## src/rtl/pulse_pkg.sv

```systemverilog
// ============================================================================
// Module  : pulse_pkg
// Brief   : Shared widths and packed pulse-word layout for the pulse output path.
// Revision: 1.0 - initial release
// ============================================================================
`default_nettype none

package pulse_pkg;

    localparam int DEF_ENV_WORD_WIDTH = 24;
    localparam int DEF_PHASE_WIDTH    = 17;
    localparam int DEF_FREQ_WIDTH     = 9;
    localparam int DEF_AMP_WIDTH      = 16;
    localparam int DEF_CFG_WIDTH      = 4;

    localparam int PULSE_WORD_WIDTH = DEF_ENV_WORD_WIDTH + DEF_PHASE_WIDTH +
                                      DEF_FREQ_WIDTH + DEF_AMP_WIDTH + DEF_CFG_WIDTH;

    // Field order fixes the packing: env is the most significant field.
    typedef struct packed {
        logic [DEF_ENV_WORD_WIDTH-1:0] env;
        logic [DEF_PHASE_WIDTH-1:0]    phase;
        logic [DEF_FREQ_WIDTH-1:0]     freq;
        logic [DEF_AMP_WIDTH-1:0]      amp;
        logic [DEF_CFG_WIDTH-1:0]      cfg;
    } pulse_word_t;

endpackage

`default_nettype wire

```

## src/rtl/pulse_fifo_mem.sv

```systemverilog
// ============================================================================
// Module  : pulse_fifo_mem
// Brief   : ENTRIES x WIDTH simple dual-port storage with wrapping pointers.
// Revision: 1.0 - initial release
// ============================================================================
`default_nettype none

module pulse_fifo_mem
    import pulse_pkg::*;
#(
    parameter int ENTRIES = 7,
    parameter int WIDTH   = PULSE_WORD_WIDTH
) (
    input  logic             clk,
    input  logic             reset,
    input  logic             wr_en_i,
    input  logic [WIDTH-1:0] wr_data_i,
    input  logic             rd_en_i,
    output logic [WIDTH-1:0] rd_data_o
);

    localparam int PTR_W = (ENTRIES > 1) ? $clog2(ENTRIES) : 1;
    localparam logic [PTR_W-1:0] LAST_PTR = PTR_W'(ENTRIES - 1);

    logic [WIDTH-1:0] mem_q [ENTRIES];
    logic [PTR_W-1:0] wr_ptr_q, wr_ptr_d;
    logic [PTR_W-1:0] rd_ptr_q, rd_ptr_d;

    // Entry count need not be a power of two, so wrap explicitly.
    always_comb begin
        wr_ptr_d = wr_ptr_q;
        rd_ptr_d = rd_ptr_q;
        if (wr_en_i) begin
            wr_ptr_d = (wr_ptr_q == LAST_PTR) ? '0 : wr_ptr_q + 1'b1;
        end
        if (rd_en_i) begin
            rd_ptr_d = (rd_ptr_q == LAST_PTR) ? '0 : rd_ptr_q + 1'b1;
        end
    end

    always_ff @(posedge clk or posedge reset) begin
        if (reset) begin
            wr_ptr_q <= '0;
            rd_ptr_q <= '0;
        end else begin
            wr_ptr_q <= wr_ptr_d;
            rd_ptr_q <= rd_ptr_d;
        end
    end

    always_ff @(posedge clk) begin
        if (wr_en_i) begin
            mem_q[wr_ptr_q] <= wr_data_i;
        end
    end

    assign rd_data_o = mem_q[rd_ptr_q];

endmodule

`default_nettype wire

```

## src/rtl/pulse_out_buf.sv

```systemverilog
// ============================================================================
// Module  : pulse_out_buf
// Brief   : Pulse command FIFO with registered head and valid/ready output.
//           Optional drop counter enabled by PULSE_OUT_BUF_DROP_CNT_EN.
// Revision: 1.0 - initial release
// ============================================================================
`default_nettype none

module pulse_out_buf
    import pulse_pkg::*;
#(
    parameter int DEPTH          = 8,
    parameter int ENV_WORD_WIDTH = DEF_ENV_WORD_WIDTH,
    parameter int PHASE_WIDTH    = DEF_PHASE_WIDTH,
    parameter int FREQ_WIDTH     = DEF_FREQ_WIDTH,
    parameter int AMP_WIDTH      = DEF_AMP_WIDTH,
    parameter int CFG_WIDTH      = DEF_CFG_WIDTH
) (
    input  logic                       clk,
    input  logic                       reset,
    input  logic                       cstrobe_in,
    input  logic [ENV_WORD_WIDTH-1:0]  env_word_in,
    input  logic [PHASE_WIDTH-1:0]     phase_in,
    input  logic [FREQ_WIDTH-1:0]      freq_in,
    input  logic [AMP_WIDTH-1:0]       amp_in,
    input  logic [CFG_WIDTH-1:0]       cfg_in,
    output logic                       out_valid,
    input  logic                       out_ready,
    output logic [ENV_WORD_WIDTH-1:0]  env_word_out,
    output logic [PHASE_WIDTH-1:0]     phase_out,
    output logic [FREQ_WIDTH-1:0]      freq_out,
    output logic [AMP_WIDTH-1:0]       amp_out,
    output logic [CFG_WIDTH-1:0]       cfg_out,
    output logic [$clog2(DEPTH):0]     level,
    output logic                       overflow,
    input  logic                       overflow_clr
`ifdef PULSE_OUT_BUF_DROP_CNT_EN
    ,
    output logic [15:0]                drop_count
`endif
);

    localparam int WORD_W  = ENV_WORD_WIDTH + PHASE_WIDTH + FREQ_WIDTH + AMP_WIDTH + CFG_WIDTH;
    localparam int ENTRIES = DEPTH - 1;
    localparam int LVL_W   = $clog2(DEPTH) + 1;
    localparam logic [LVL_W-1:0] FULL_LVL = LVL_W'(DEPTH);

    logic [WORD_W-1:0] in_word;
    logic [WORD_W-1:0] mem_rd_data;
    logic [WORD_W-1:0] head_q, head_d;
    logic              valid_q, valid_d;
    logic [LVL_W-1:0]  level_q, level_d;
    logic              ovf_q, ovf_d;

    logic full, mem_empty, pop, drop, accept, load, bypass, mem_wr, mem_rd;

    assign in_word = {env_word_in, phase_in, freq_in, amp_in, cfg_in};

    always_comb begin
        full      = (level_q == FULL_LVL);
        // Memory is empty when the whole occupancy sits in the output register.
        mem_empty = (level_q == {{(LVL_W-1){1'b0}}, valid_q});
        pop       = valid_q & out_ready;
        drop      = cstrobe_in & full & ~pop;
        accept    = cstrobe_in & ~drop;
        load      = ~valid_q | pop;
        bypass    = accept & load & mem_empty;
        mem_wr    = accept & ~bypass;
        mem_rd    = load & ~mem_empty;

        head_d  = head_q;
        valid_d = valid_q;
        if (load) begin
            if (!mem_empty) begin
                head_d  = mem_rd_data;
                valid_d = 1'b1;
            end else if (bypass) begin
                head_d  = in_word;
                valid_d = 1'b1;
            end else begin
                valid_d = 1'b0;
            end
        end

        level_d = level_q + LVL_W'(accept) - LVL_W'(pop);

        ovf_d = ovf_q;
        if (drop) begin
            ovf_d = 1'b1;
        end else if (overflow_clr) begin
            ovf_d = 1'b0;
        end
    end

    pulse_fifo_mem #(
        .ENTRIES (ENTRIES),
        .WIDTH   (WORD_W)
    ) u_mem (
        .clk       (clk),
        .reset     (reset),
        .wr_en_i   (mem_wr),
        .wr_data_i (in_word),
        .rd_en_i   (mem_rd),
        .rd_data_o (mem_rd_data)
    );

    always_ff @(posedge clk or posedge reset) begin
        if (reset) begin
            head_q  <= '0;
            valid_q <= 1'b0;
            level_q <= '0;
            ovf_q   <= 1'b0;
        end else begin
            head_q  <= head_d;
            valid_q <= valid_d;
            level_q <= level_d;
            ovf_q   <= ovf_d;
        end
    end

`ifdef PULSE_OUT_BUF_DROP_CNT_EN
    logic [15:0] drop_cnt_q, drop_cnt_d;

    always_comb begin
        drop_cnt_d = drop_cnt_q;
        if (overflow_clr) begin
            drop_cnt_d = drop ? 16'd1 : 16'd0;
        end else if (drop && (drop_cnt_q != 16'hFFFF)) begin
            drop_cnt_d = drop_cnt_q + 16'd1;
        end
    end

    always_ff @(posedge clk or posedge reset) begin
        if (reset) begin
            drop_cnt_q <= '0;
        end else begin
            drop_cnt_q <= drop_cnt_d;
        end
    end

    assign drop_count = drop_cnt_q;
`endif

    assign out_valid = valid_q;
    assign {env_word_out, phase_out, freq_out, amp_out, cfg_out} = head_q;
    assign level     = level_q;
    assign overflow  = ovf_q;

endmodule

`default_nettype wire

```

## config.mk

```make
export PLATFORM = asap7
export DESIGN_NAME = pulse_out_buf
export DESIGN_NICKNAME = d
export VERILOG_FILES = /design/src/rtl/pulse_pkg.sv /design/src/rtl/pulse_fifo_mem.sv /design/src/rtl/pulse_out_buf.sv
export SDC_FILE = /design/constraint.sdc
export NUM_CORES = 1
export LEC_CHECK = 0
export BUFFER_PORTS_ARGS = -buffer_cell BUFx2_ASAP7_75t_R
export CELL_PAD_IN_SITES_DETAIL_PLACEMENT = 1
export CELL_PAD_IN_SITES_GLOBAL_PLACEMENT = 2
export CORE_ASPECT_RATIO = 1.25
export CORE_MARGIN = 1
export CORE_UTILIZATION = 35
export CORNER = WC
export CTS_BUF_LIST = BUFx4_ASAP7_75t_R
export CTS_CLUSTER_DIAMETER = 30
export DETAILED_ROUTE_END_ITERATION = 8
export HOLD_SLACK_MARGIN = 2.0
export PLACE_DENSITY = 0.8
export SYNTH_ARGS = -nofsm -noshare
export SYNTH_HDL_FRONTEND = slang
export SYNTH_SLANG_ARGS = --single-unit
```

## constraint.sdc

```tcl
# times in ps, capacitances in fF
create_clock -name clk -period 582 [get_ports clk]
set_input_delay 58.2 -clock clk [delete_from_list [all_inputs] [get_ports clk]]
set_output_delay 58.2 -clock clk [all_outputs]
set_load 0.5 [all_outputs]
```

### After elaboration in Yosys (flattened, before gate mapping)

Memories as Yosys holds them, arrays and structs flattened.
Cells that the tools add are included.
Widths: inputs -> output; s select.

* $add $sub $neg: 4
* eq/ne operators: 5
* mux-type cells: 10
* bitwise logic cells: 14
* reductions and logical operators: 2

Operators by type and width (count)
* $mux 70: 2
* $and 1x1->1: 8
* $add 3x1->3 const B: 2
* $eq 3x3->1 const B: 2
* $mux 1: 6
* $mux 3: 2
* $not 1->1: 5
* $add 4x1->4: 1
* $eq 4x1->1: 1
* $eq 4x4->1 const B: 1
* $sub 4x1->4: 1
* $ne 2x1->1 const B: 1
* $reduce_and 2->1: 1
* $reduce_bool 2->1: 1
* $or 1x1->1: 1

* register bits: 82
* RAM bits: 490
* bits of input ports: 75
* memories kept: 1

Memory list
* u_mem.mem_q: depth 7, bits a word 70, rd ports 1, clocked after memory_dff 0, wr ports 1, RTL line pulse_fifo_mem.sv:25 `logic [WIDTH-1:0] mem_q [ENTRIES];`

### Depth between registers and ports, before layout

Gate-level depths: netlist of the first run.

* word-level depth: 11
* depth in mapped cells: 8

### By module

Synthesis of the first run repeated with hierarchy kept, for this count alone.

* cells, all modules: 2769
* area total of the unflattened synthesis: 381.850 um^2

Modules (own cells, without submodules)
* pulse_fifo_mem: instances 1, cells each 2410, area an instance 320.118 um^2, seq. area each 145.158 um^2
* pulse_out_buf: instances 1, cells each 359, area an instance 61.732 um^2, seq. area each 28.810 um^2

### Worst setup path before layout of the first run

Ideal clock, no wire load.

* path type: flip-flop to flip-flop
* start point: register level_q[2] (netlist: level[2])
* end point: memory u_mem.mem_q[0][0] in the netlist's numbering
* arrival time: 381.2 ps
* data required time: 553.9 ps
* slack: 172.8 ps
* stages on the path, launching flop included: 8
* path buffers: 2
* cells stage by stage: DFFASRHQNx1 -> AND3x1 -> INVx1 -> AO21x1 -> BUFx3 -> NAND2x2 -> BUFx6f -> AO21x2

* longest elaborated chain between the ends: 11
* elaborated cells between the ends (all ways): 12
* those cells by class: eq/ne: 2; mux: 2; bitwise: 8

RTL lines
* from (decl): RTL line pulse_out_buf.sv:52 `logic [LVL_W-1:0] level_q, level_d;`
* from (signal assigned): RTL line pulse_out_buf.sv:116 `level_q <= level_d;`
* $eq 4x4->1: RTL line pulse_out_buf.sv:60 `full = (level_q == FULL_LVL);`
* $and 1x1->1 (2 in a row): RTL line pulse_out_buf.sv:64 `drop = cstrobe_in & full & ~pop;`
* $not 1->1: RTL line pulse_out_buf.sv:65 `accept = cstrobe_in & ~drop;`
* $and 1x1->1: RTL line pulse_out_buf.sv:65
* $and 1x1->1 (2 in a row): RTL line pulse_out_buf.sv:67 `bypass = accept & load & mem_empty;`
* $not 1->1: RTL line pulse_out_buf.sv:68 `mem_wr = accept & ~bypass;`
* $and 1x1->1 (*): RTL line pulse_out_buf.sv:68
* $mux 1 (*): RTL line pulse_fifo_mem.sv:52 `if (wr_en_i) begin`
* $mux 1 (not written as such) (*): RTL line pulse_fifo_mem.sv:53 `mem_q[wr_ptr_q] <= wr_data_i;`
* to (decl): RTL line pulse_fifo_mem.sv:25

Mark *: on every way between the ends. The rest lies on a longest branch, timed or not.

### Worst setup path after layout of the first run

* start point: register level_q[0] (netlist: level[0])
* end point: memory u_mem.mem_q[1][36] in the netlist's numbering

The elaborated chain is that of the path after synthesis.

==> results of run 1 <==
## power groups by stage
stage	registers [mW]	logic [mW]	clock network, mW
final	2.03	2.46	0.756
after global routing	2.05	2.60	0.802
after CTS	2.03	2.47	0.764
after detailed placement	2.06	2.36	0
after global placement	2.06	2.35	0
after floorplan	2.03	2.09	0
## cells by family (layout without fill, tap and decap cells)
group	after synthesis	count (layout)	share of synthesized area [%]
AOI/OAI and AO/OA	1014	1014	26.5
xor gates and xnor gates	5	5	0.199
adders and majority gates	1	1	0.0498
buffers and inverters	794	1221	12.0
DFF	572	572	42.5
other	1	82	0.0107
and+or+nand+nor	870	870	18.8
## cell usage in the layout, fill, tap and decap left out, types with 2 or more instances in the layout
cell and n:
INVx2_ASAP7_75t_R 13, BUFx6f_ASAP7_75t_R 22, NAND2x2_ASAP7_75t_R 2, NAND2x1_ASAP7_75t_R 205, INVx3_ASAP7_75t_R 6, OAI22x1_ASAP7_75t_R 2, OR4x1_ASAP7_75t_R 4, TIEHIx1_ASAP7_75t_R 82
BUFx2_ASAP7_75t_R 468, OA211x2_ASAP7_75t_R 202, XNOR2x2_ASAP7_75t_R 4, AOI21x1_ASAP7_75t_R 72, AND3x1_ASAP7_75t_R 73, NOR2x2_ASAP7_75t_R 6, OR3x1_ASAP7_75t_R 488, DFFHQNx1_ASAP7_75t_R 490
AND2x2_ASAP7_75t_R 13, BUFx3_ASAP7_75t_R 24, NOR2x1_ASAP7_75t_R 71, AOI22x1_ASAP7_75t_R 5, AO21x2_ASAP7_75t_R 147, BUFx4_ASAP7_75t_R 171, DFFASRHQNx1_ASAP7_75t_R 82, AO22x2_ASAP7_75t_R 70
BUFx5_ASAP7_75t_R 13, INVx1_ASAP7_75t_R 502, AO21x1_ASAP7_75t_R 157, OA21x2_ASAP7_75t_R 358, AND2x4_ASAP7_75t_R 3, AND4x1_ASAP7_75t_R 2
## cell type report
class / instances / area, um^2
clock buffer: 171 / 17.5
timing repair buffer: 528 / 41.1
clock inverter: 15 / 0.919
tap: 353 / 10.3
fill: 7315 / 707
sequential: 572 / 174
multi-input combinational: 1890 / 187
tie: 82 / 3.59
inverter: 507 / 22.3
## final timing paths
path / startpoint / depth (start not counted) / to / slack, ps
min in group clk: overflow_clr / 7 / overflow$_DFFE_PP0P_ / 29
max: level[0]$_DFF_PP0_ / 6 / u_mem.mem_q[1][36]$_DFFE_PP_ / 31
max reg2reg: level[0]$_DFF_PP0_ / 6 / u_mem.mem_q[1][36]$_DFFE_PP_ / 31
max in group asynchronous: reset / 6 / head_q[18]$_DFFE_PP0P_ / 481
min reg2reg: u_mem.mem_q[3][16]$_DFFE_PP_ / 2 / u_mem.mem_q[3][16]$_DFFE_PP_ / 101
min: reset / 6 / head_q[5]$_DFFE_PP0P_ / 25
## metrics by stage
stage / setup WS [ps] / hold slack (ps)
after floorplan: 145 / 47.8
after global placement: 72.6 / 90.1
after detailed placement: 65.4 / 88.3
after CTS: 42.0 / 2.17
after global routing: 20.0 / 3.47
final: 30.5 / 25.3
## flip-flops by register name (all words and copies together) (netlist names)
signal / flops
head_q: 70
level: 4
out_valid: 1
overflow: 1
u_mem.mem_q: 490
u_mem.rd_ptr_q: 3
u_mem.wr_ptr_q: 3
## metal layers
layer	GRT usage, %	vias to the layer above
M1	-	11693
M5	1.96	0
M4	1.88	226
M3	21.2	1342
M6	0	0
M2	22.4	17745
M7	0	-
## worst min-delay path, delay by kind of cell
family                 cells  cell delay (ps)
buffers and inverters      6              179
## repair_timing
action	in CTS	in global routing
setup buffers	0	0
hold endpoints to repair	619	21
hold buffers	280	14
setup endpoints to repair	0	0
==> impl_metrics.yaml, run 1 <==
status:
  outcome: "complete, no violations"
clock_tree:
  cts_made_buffers: 103
  clock_latency_ps: 174
  clkSlewWorstSetupHoldPaths_ps: 29
  clock_tree.buffer_depth: 3
  tritoncts: "done"
  cts_sinks: 572
  clock_tree.htree_level_count: 3
  clockRootBuffer: "BUFx4_ASAP7_75t_R"
placed_design:
  numPortBuffers: 150
  detailed_place.area_um2: 416
  placed_cells: 3638
  gp_congestion: 0.543
  hpwl_mm: 6.24
setup_path:
  critical_path_class: "flop to flop"
  critical_path.max_stage_delay_ps: 136
  crit_required_ps: 728
  worst_ep_arrival_time_ps: 698
  timing.critical_path.fanout_max: 70
  critPathCaptureType: "flop"
  critical_path.n_buffers_inverters: 1
  worst_setup_path_start_kind: "flop"
  worstPathCellList: "AND3x4 -> NAND2x2 -> OA21x2 -> AND2x4 -> AO21x2 -> BUFx2"
  critical_path.slowest_cell: "DFFASRHQNx1_ASAP7_75t_R"
  crit_family: "simple AND/OR/NAND/NOR gates"
global_routing:
  groute.usage.overall_pct: 9.81
  global_route.overflow_total: 0
  grt_max_degree: 72
  grt_pass1_vias: 28942
  wire_length_of_the_first_global_routing_pass_mm: 16.3
route:
  average_detailed_routed_wire_length_per_instance_um: 2.65
  drt_first_iter_violations: 487
  routed-via-count: 31006
  dr_wl_m4_um: 750
  route.detailed.vias_per_inst: 7.53
  routed_wirelength_mm: 10.9
  detail_route.drc_violations: 0
  detail-route-antenna-nets: 0
  topRoutingLayerUsed: "M5"
  route.layer.m2.wl_mm: 4.38
  drt_pass1_iterations: 5
  wl_m3_mm: 5.54
logic_synthesis:
  netlist_area_um2: 410
  postSynth.topFlopCell: "DFFHQNx1_ASAP7_75t_R"
  postSynthRegisterBits: 572
  post_synth_main_area_contributors: "DFFHQNx1_ASAP7_75t_R (35%), OR3x1_ASAP7_75t_R (10%), OA21x2_ASAP7_75t_R (8.9%)"
  portion_of_the_post_synthesis_area_used_by_sequential_elements_pct: 42.5
  netlist-cell-type-count: 35
  syn-instance-count: 3257
  synthesis.yosys.warnings: 1
  postSynth.asyncResetShare_pct: 14.3
  synth_commonest_cells: "INVx1_ASAP7_75t_R (504), DFFHQNx1_ASAP7_75t_R (490), OR3x1_ASAP7_75t_R (488)"
  synthMostInstantiatedCell: "INVx1_ASAP7_75t_R"
  synth_top_area_share_pct: 34.9
  post_synth.cell_area_avg_um2: 0.126
  synth.largest_area_cell: "DFFHQNx1_ASAP7_75t_R"
die:
  fp.dieArea_um2: 1310
  design.core.area_um2: 1160
  die_width_um: 32.6
  start_util_pct: 35.2
  design.portCount: 151
  dieHeight_um: 40.2
  placement_rows: 141
pwr:
  report.power.total_mw: 5.24
  combPwrFrac_pct: 46.9
  power_report.internal_total_mw: 3.56
  pwr-share-seq_pct: 38.6
  cell_leakage_power_nw: 5030
  cellPowerDensity_nw_per_um2: 11500
  power.switching_fraction_pct: 32.0
  share_clk_of_total_power_pct: 14.4
  ir_drop_uv: 3310
  switchingPower_mw: 1.68
sta:
  finalCritPeriodShare_pct: 94.8
  final.setup.tns_ps: 0
  total_count_of_max_transition_violations_in_the_final_report: 0
  fin_worst_skew_ps: 15.5
  achievable-frequency_mhz: 1810
  grt_setup_unrepaired: "false"
  final_hold_vios: 0
  layout_min_cycle_time_ps: 551
  worst_slew_margin_rel_pct: 20.7
  setup_violations: 0
  worstMarginPinSlew_ps: 254
flow_run:
  maxCapViolCount: 0
finish:
  post-route-cell-area_um2: 456
  finish.cell_count_without_fillers: 4118
  area_growth_pct: 11.4
  antennaDiodeCount: 0
  drive_above_1_share_pct: 40.5
  finish.net_count: 3760
  final_core_occ_pct: 39.2
min_path:
  timing.hold.worst.class: "input port to async pin"
(Power assumes the default switching activity.)
==> run 2, diff against run 1 <==
--- a/config.mk
+++ b/config.mk
@@ -5,7 +5,7 @@
 export SDC_FILE = /design/constraint.sdc
 export NUM_CORES = 1
 export LEC_CHECK = 0
-export BUFFER_PORTS_ARGS = -buffer_cell BUFx2_ASAP7_75t_R
+export ABC_AREA = 1
 export CELL_PAD_IN_SITES_DETAIL_PLACEMENT = 1
 export CELL_PAD_IN_SITES_GLOBAL_PLACEMENT = 2
 export CORE_ASPECT_RATIO = 1.25
@@ -13,10 +13,11 @@
 export CORE_UTILIZATION = 35
 export CORNER = WC
 export CTS_BUF_LIST = BUFx4_ASAP7_75t_R
-export CTS_CLUSTER_DIAMETER = 30
+export CTS_CLUSTER_DIAMETER = 10
 export DETAILED_ROUTE_END_ITERATION = 8
+export DONT_BUFFER_PORTS = 1
 export HOLD_SLACK_MARGIN = 2.0
-export PLACE_DENSITY = 0.8
+export PLACE_DENSITY = 0.78
 export SYNTH_ARGS = -nofsm -noshare
 export SYNTH_HDL_FRONTEND = slang
 export SYNTH_SLANG_ARGS = --single-unit
==> run 2 against run 1 <==
Against the previous run: clock power shrank 3%; maximum frequency shrank 1.5%; utilization grew 0.49 points; non-clock buffer count grew 56; register-to-register slack lost 8 ps; design area grew 6.9%; clock skew grew 0.86 ps; worst hold slack gained 0.69 ps; sequential share of layout area shrank 2.5 points; synthesized cell count grew 3.5%.
==> impl_metrics.yaml, run 2 <==
status:
  outcome: "complete, no violations"
clock_tree:
  clock_tree.htree_level_count: 3
  tritoncts: "done"
  clock_latency_ps: 174
  clockRootBuffer: "BUFx4_ASAP7_75t_R"
  post-cts-setup-buffer-count: 0
  clock_tree.buffer_depth: 3
  cts_made_buffers: 102
  clkSlewWorstSetupHoldPaths_ps: 28
  cts_sinks: 572
route:
  drt_pass1_iterations: 4
  dr_wl_m4_um: 638
  routed_wirelength_mm: 10.8
  average_detailed_routed_wire_length_per_instance_um: 2.51
  drt_first_iter_violations: 340
  detail_route.drc_violations: 0
  routed-via-count: 30866
  route.layer.m2.wl_mm: 4.22
  route.detailed.vias_per_inst: 7.16
  wl_m3_mm: 5.72
  detail-route-antenna-nets: 0
sta:
  setup_violations: 0
  worst_slew_margin_rel_pct: 4.35
  grt_setup_unrepaired: "false"
  final_hold_vios: 0
  layout_min_cycle_time_ps: 560
  finalCritPeriodShare_pct: 96.2
  total_count_of_max_transition_violations_in_the_final_report: 0
  fin_worst_skew_ps: 16.3
  final.setup.tns_ps: 0
  worstMarginPinSlew_ps: 306
  achievable-frequency_mhz: 1790
  setup_slack_ps: 22.4
finish:
  layout_commonest_cell: "OAI21x1_ASAP7_75t_R"
  final_cell_mix: "OAI21x1_ASAP7_75t_R (983), INVx1_ASAP7_75t_R (570), BUFx2_ASAP7_75t_R (501), DFFHQNx1_ASAP7_75t_R (490), AO21x1_ASAP7_75t_R (422)"
  drive_above_1_share_pct: 23.6
  antennaDiodeCount: 0
  largest_register_ff_count: 490
  max_flop_register: "u_mem.mem_q"
  finish.net_count: 3947
  area_growth_pct: 13.0
die:
  dieHeight_um: 41.3
  fp.dieArea_um2: 1380
  start_util_pct: 35.2
  die_width_um: 33.4
  design.core.area_um2: 1230
  design.portCount: 151
  placement_rows: 145
logic_synthesis:
  postSynth.asyncResetShare_pct: 14.3
  postSynth.topFlopCell: "DFFHQNx1_ASAP7_75t_R"
  post_synth_main_area_contributors: "DFFHQNx1_ASAP7_75t_R (33%), OAI21x1_ASAP7_75t_R (27%), AO21x1_ASAP7_75t_R (8.6%)"
  synth_commonest_cells: "OAI21x1_ASAP7_75t_R (983), INVx1_ASAP7_75t_R (575), DFFHQNx1_ASAP7_75t_R (490)"
  synthMostInstantiatedCell: "OAI21x1_ASAP7_75t_R"
  netlist_area_um2: 432
  synthesis.yosys.warnings: 1
  syn-instance-count: 3372
  synth.largest_area_cell: "DFFHQNx1_ASAP7_75t_R"
  post_synth.cell_area_avg_um2: 0.128
  postSynthRegisterBits: 572
  netlist-cell-type-count: 31
  portion_of_the_post_synthesis_area_used_by_sequential_elements_pct: 40.3
  synth_top_area_share_pct: 33.1
global_routing:
  groute.usage.overall_pct: 9.49
  global_route.overflow_total: 0
  grt_max_degree: 91
  grt_pass1_vias: 29704
  wire_length_of_the_first_global_routing_pass_mm: 16.5
placed_design:
  numPortBuffers: 0
  gp_congestion: 0.539
  hpwl_mm: 6.59
  pre_cts_ws_ps: 42.9
pwr:
  combPwrFrac_pct: 49.8
  switchingPower_mw: 2.18
  pwr-share-seq_pct: 36.3
  ir_drop_uv: 4930
  power_report.internal_total_mw: 3.12
  share_clk_of_total_power_pct: 13.9
  cellPowerDensity_nw_per_um2: 10900
  cell_leakage_power_nw: 5250
  power.switching_fraction_pct: 41.0
setup_path:
  critPathCaptureType: "flop"
  crit_required_ps: 720
  r2r_setup_slack_ps: 22
  worst_setup_path_start_kind: "flop"
  timing.critical_path.fanout_max: 7
  worst_ep_arrival_time_ps: 698
  critical_path_class: "flop to flop"
flow_run:
  maxCapViolCount: 0
min_path:
  timing.hold.worst.class: "input port to flop"
-- run 2: power groups by stage --
| stage | combinational (mW) | clock, mW | sequential, mW |
|---|---|---|---|
| after detailed placement | 2.57 | 0 | 1.96 |
| final | 2.64 | 0.737 | 1.93 |
| after CTS | 2.67 | 0.751 | 1.93 |
| after global routing | 2.81 | 0.785 | 1.95 |
| after floorplan | 2.27 | 0 | 1.93 |
| after global placement | 2.55 | 0 | 1.96 |
-- run 2: through the flow --
stage	hold slack, ps	std cells	cell area (um^2)	total power, mW	utilization (%)
final	26.0	4308	488	5.31	39.7
after global routing	2.71	4308	488	5.55	39.7
after CTS	3.98	4302	487	5.35	39.7
after detailed placement	70.1	3658	436	4.53	35.5
after global placement	69.7	3658	436	4.50	35.5
after floorplan	68.8	3453	435	4.21	-
-- run 2: cells by family (layout without fill, tap and decap cells) --
family,after synthesis,count (layout),synth area share [%]
AOI/OAI and AO/OA,1624,1624,40.8
buffers and inverters,848,1340,11.2
DFF,572,572,40.3
adders and majority gates,1,1,0.0473
xor gates and xnor gates,5,5,0.186
and+or+nand+nor,321,321,7.51
other,1,82,0.0101
-- run 2: repair_timing --
| action | 4_1_cts | 5_1_grt |
|---|---|---|
| endpoints found under the setup margin | 0 | 23 |
| hold buffers | 466 | 6 |
| hold endpoints to repair | 653 | 8 |
-- run 2: worst max-delay path, cell delays in order, from the launching register on --
cell and delay (ps):
DFFASRHQNx1_ASAP7_75t_R 116, NAND2x1_ASAP7_75t_R 45, NOR2x1_ASAP7_75t_R 31, AOI21x1_ASAP7_75t_R 42, BUFx2_ASAP7_75t_R 49, AND2x2_ASAP7_75t_R 42, BUFx6f_ASAP7_75t_R 43, BUFx3_ASAP7_75t_R 50
AOI21x1_ASAP7_75t_R 19, BUFx2_ASAP7_75t_R 35, OAI21x1_ASAP7_75t_R 18, BUFx2_ASAP7_75t_R 30
-- run 2: worst paths after layout --
path,startpoint,to,cells past startpoint
worst max-delay path,level[1]$_DFF_PP0_,head_q[67]$_DFFE_PP0P_,11
worst min-delay path,amp_in[1],head_q[5]$_DFFE_PP0P_,7
worst max register to register,level[1]$_DFF_PP0_,head_q[67]$_DFFE_PP0P_,11
worst min register to register,u_mem.mem_q[3][11]$_DFFE_PP_,u_mem.mem_q[3][11]$_DFFE_PP_,1
max in group asynchronous,reset,head_q[44]$_DFFE_PP0P_,9
min in group asynchronous,reset,head_q[45]$_DFFE_PP0P_,8
-- run 2: cell type report --
type | count | area [um^2]
clock buffers | 163 | 16.6
clock inverters | 15 | 0.977
fillers | 7688 | 741
inverters | 578 | 25.5
multi-input cells | 1951 | 210
flip-flops and latches | 572 | 174
well taps | 363 | 10.6
tie cells | 82 | 3.59
repair buffers | 584 | 46.8
-- run 2: routing by layer --
layer | vias to the layer above | global-route usage [%] | part of all wire (%)
M4 | 243 | 1.80 | 5.9
M2 | 17706 | 20.9 | 39
M7 | - | 0 | 0.018
M5 | 2 | 1.87 | 2.1
M3 | 1021 | 21.2 | 53
M1 | 11892 | - | -
M6 | 2 | 0 | 0
==> run 3, diff against run 2 <==
--- a/config.mk
+++ b/config.mk
@@ -17,7 +17,9 @@
 export DETAILED_ROUTE_END_ITERATION = 8
 export DONT_BUFFER_PORTS = 1
 export HOLD_SLACK_MARGIN = 2.0
-export PLACE_DENSITY = 0.78
+export PLACE_DENSITY = 0.79
 export SYNTH_ARGS = -nofsm -noshare
 export SYNTH_HDL_FRONTEND = slang
+export SYNTH_HIERARCHICAL = 1
+export SYNTH_MINIMUM_KEEP_SIZE = 0
 export SYNTH_SLANG_ARGS = --single-unit
==> run 3 against run 2 <==
Against the previous run: clock power barely moved; area after synthesis increased by 1.4%; worst setup slack worse by 4.2 ps; power is 2.0% higher; utilization about the same; routed wire length is 8.3% lower; synthesized cell count grew 6.0%; maximum frequency shrank 0.74%; largest power group unchanged; highest routed layer is now M5.
==> impl_metrics.yaml, run 3 <==
status:
  outcome: "complete, no violations"
pwr:
  share_clk_of_total_power_pct: 13.6
  cellPowerDensity_nw_per_um2: 10900
  switchingPower_mw: 2.07
  ir_drop_uv: 3130
  power_report.internal_total_mw: 3.34
  pwr-share-seq_pct: 36.4
  combPwrFrac_pct: 49.9
  power.switching_fraction_pct: 38.2
  cell_leakage_power_nw: 5400
setup_path:
  rr_endpoint: "u_mem/mem_q[2][45]$_DFFE_PP_"
  crit_required_ps: 733
  worst_ep_arrival_time_ps: 715
  critical_path_class: "flop to flop"
  worstReg2RegStart: "level[0]$_DFF_PP0_"
  timing.critical_path.fanout_max: 41
  reg2regPathDepth: 11
  r2r_setup_slack_ps: 18
  worst_setup_path_start_kind: "flop"
  critPathCaptureType: "flop"
  setup.worst_path.start: "level[0]$_DFF_PP0_"
global_routing:
  grt_pass1_vias: 28906
  wire_length_of_the_first_global_routing_pass_mm: 15.4
  global_route.overflow_total: 0
  grt_max_degree: 61
  groute.usage.overall_pct: 8.63
sta:
  achievable-frequency_mhz: 1770
  layout_min_cycle_time_ps: 564
  fin_worst_skew_ps: 14.6
  worst_slew_margin_rel_pct: 25.9
  setup_violations: 0
  finalCritPeriodShare_pct: 96.9
  final_hold_vios: 0
  grt_setup_unrepaired: "true"
  final.setup.tns_ps: 0
  setup_slack_ps: 18.2
  total_count_of_max_transition_violations_in_the_final_report: 0
  worstMarginPinSlew_ps: 237
min_path:
  worstHoldStart: "env_word_in[16]"
  timing.hold.worst.class: "input port to flop"
  hold_depth: 6
  worst_hold_path.endpoint: "u_mem/mem_q[1][62]$_DFFE_PP_"
finish:
  largest_register_ff_count: 490
  drive_above_1_share_pct: 30.5
  antennaDiodeCount: 0
  finish.cell_count_without_fillers: 4545
  fillerInstances: 7989
  area_growth_pct: 12.9
  final_cell_mix: "NAND2x1_ASAP7_75t_R (709), INVx1_ASAP7_75t_R (501), DFFHQNx1_ASAP7_75t_R (490), BUFx2_ASAP7_75t_R (481), NOR2x1_ASAP7_75t_R (433)"
  finish.net_count: 4179
  final_core_occ_pct: 39.7
  layout_commonest_cell: "NAND2x1_ASAP7_75t_R"
  max_flop_register: "u_mem/mem_q"
route:
  drt_first_iter_violations: 359
  route.detailed.vias_per_inst: 6.41
  dr_wl_m4_um: 429
  routed-via-count: 29126
  route.layer.m2.wl_mm: 4.11
  average_detailed_routed_wire_length_per_instance_um: 2.18
  routed_wirelength_mm: 9.92
  drt_pass1_iterations: 4
  detail-route-antenna-nets: 0
  wl_m3_mm: 5.14
  detail_route.drc_violations: 0
logic_synthesis:
  post_synth_main_area_contributors: "DFFHQNx1_ASAP7_75t_R (33%), NAND2x1_ASAP7_75t_R (14%), NOR2x1_ASAP7_75t_R (8.6%)"
  netlist-cell-type-count: 29
  synth_commonest_cells: "NAND2x1_ASAP7_75t_R (710), INVx1_ASAP7_75t_R (504), DFFHQNx1_ASAP7_75t_R (490)"
  syn-instance-count: 3574
  post_synth.cell_area_avg_um2: 0.123
  netlist_area_um2: 438
  postSynth.asyncResetShare_pct: 14.3
  postSynthRegisterBits: 572
  synthesis.yosys.warnings: 33
  synth.largest_area_cell: "DFFHQNx1_ASAP7_75t_R"
  synth_top_area_share_pct: 32.6
  portion_of_the_post_synthesis_area_used_by_sequential_elements_pct: 39.7
  postSynth.topFlopCell: "DFFHQNx1_ASAP7_75t_R"
  synthMostInstantiatedCell: "NAND2x1_ASAP7_75t_R"
die:
  die_width_um: 33.6
  start_util_pct: 35.2
  fp.dieArea_um2: 1400
  placement_rows: 146
  dieHeight_um: 41.5
  design.portCount: 151
  design.core.area_um2: 1250
placed_design:
  numPortBuffers: 0
  pre_cts_ws_ps: 33.6
  gp_congestion: 0.537
  placed_cells: 3917
  hpwl_mm: 6.59
clock_tree:
  cts_made_buffers: 104
  clock_tree.buffer_depth: 3
  cts_sinks: 572
  clock_latency_ps: 177
  clockRootBuffer: "BUFx4_ASAP7_75t_R"
  clock_tree.htree_level_count: 3
  tritoncts: "done"
  clkSlewWorstSetupHoldPaths_ps: 29
flow_run:
  maxCapViolCount: 0
==> run 3: changes by cell type in the layout (fill, tap and decap cells not counted), moves of 20 or more <==
cell | before | now
OA21x2_ASAP7_75t_R | 74 | 317
NOR2x1_ASAP7_75t_R | 76 | 433
INVx1_ASAP7_75t_R | 570 | 501
AND2x2_ASAP7_75t_R | 4 | 180
NAND2x1_ASAP7_75t_R | 154 | 709
BUFx2_ASAP7_75t_R | 501 | 481
OAI21x1_ASAP7_75t_R | 983 | 211
AO21x1_ASAP7_75t_R | 422 | 170
NOR3x1_ASAP7_75t_R | 0 | 72
NAND2x2_ASAP7_75t_R | 70 | 10
==> run 3: cell families (layout without fill, tap and decap cells) <==
family | Yosys count | count (layout) | synth area share (%)
flops | 572 | 572 | 39.7
fa+ha+maj | 1 | 1 | 0.0466
other cells | 2 | 82 | 0.0200
simple gates | 1409 | 1409 | 29.5
buf+inv | 734 | 1259 | 10.1
compound gates | 853 | 853 | 20.5
xor+xnor | 3 | 3 | 0.110
==> run 3: how the worst max path moves through the flow <==
stage                                   endpoint  slack (ps)  depth (start not counted)
global route        u_mem/mem_q[4][43]$_DFFE_PP_        -0.6                         10
CTS                 u_mem/mem_q[4][27]$_DFFE_PP_           9                         12
detailed placement  u_mem/mem_q[5][17]$_DFFE_PP_          34                          9
finish              u_mem/mem_q[2][45]$_DFFE_PP_          18                         11
floorplan           u_mem/mem_q[5][30]$_DFFE_PP_           8                         12
global placement    u_mem/mem_q[5][16]$_DFFE_PP_          39                          9
==> run 3: worst max-delay path: stages, from the launching register on <==
cell and delay [ps]:
DFFASRHQNx1_ASAP7_75t_R 110, NAND2x1_ASAP7_75t_R 39, NOR2x1_ASAP7_75t_R 27, AOI21x1_ASAP7_75t_R 25, INVx1_ASAP7_75t_R 19, AOI21x1_ASAP7_75t_R 49, AND2x4_ASAP7_75t_R 53, NAND2x2_ASAP7_75t_R 26
BUFx12f_ASAP7_75t_R 39, NAND2x2_ASAP7_75t_R 41, OA21x2_ASAP7_75t_R 37, BUFx2_ASAP7_75t_R 26
==> run 3: per-stage QoR <==
stage                     instance area (um^2)  hold WS [ps]  total power [mW]
after detailed placement                   444          51.6              4.63
after CTS                                  494          7.07              5.46
final                                      494          29.4              5.41
after global routing                       494          2.41              5.67
after global placement                     444          51.0              4.60
after floorplan                            442          49.2              4.35
==> run 3: repair_timing <==
item                                    4_1_cts  5_1_grt
resized for setup                             0        7
endpoints found under the setup margin        0       45
setup buffers                                 0        3
endpoints found under the hold margin       650        2
hold buffers                                441        2
==> run 3: cell type report <==
| class | count | area, um^2 | share of cell area (%) |
|---|---|---|---|
| well taps | 366 | 10.7 | 2.16 |
| clock inverters | 23 | 1.50 | 0.304 |
| tie cells | 82 | 3.59 | 0.726 |
| clock buffers | 159 | 16.2 | 3.28 |
| multi-input cells | 2266 | 220 | 44.5 |
| flip-flops and latches | 572 | 174 | 35.2 |
| inverters | 510 | 22.6 | 4.57 |
| repair buffers | 567 | 46.0 | 9.31 |
==> run 3: power groups by stage <==
stage | sequential [mW] | combinational (mW) | clock [mW]
after floorplan | 1.98 | 2.38 | 0
after global placement | 2.00 | 2.60 | 0
after detailed placement | 2.01 | 2.62 | 0
after CTS | 1.97 | 2.74 | 0.754
after global routing | 2.00 | 2.88 | 0.791
final | 1.97 | 2.70 | 0.737
==> run 3: metal layers <==
layer / global-route usage, % / part of all wire (%) / vias to the layer above
M7: 0 / 0 / -
M1: - / - / 11965
M5: 1.85 / 2.4 / 0
M2: 19.0 / 41 / 16291
M6: 0 / 0 / 0
M3: 19.1 / 52 / 670
M4: 1.68 / 4.3 / 200
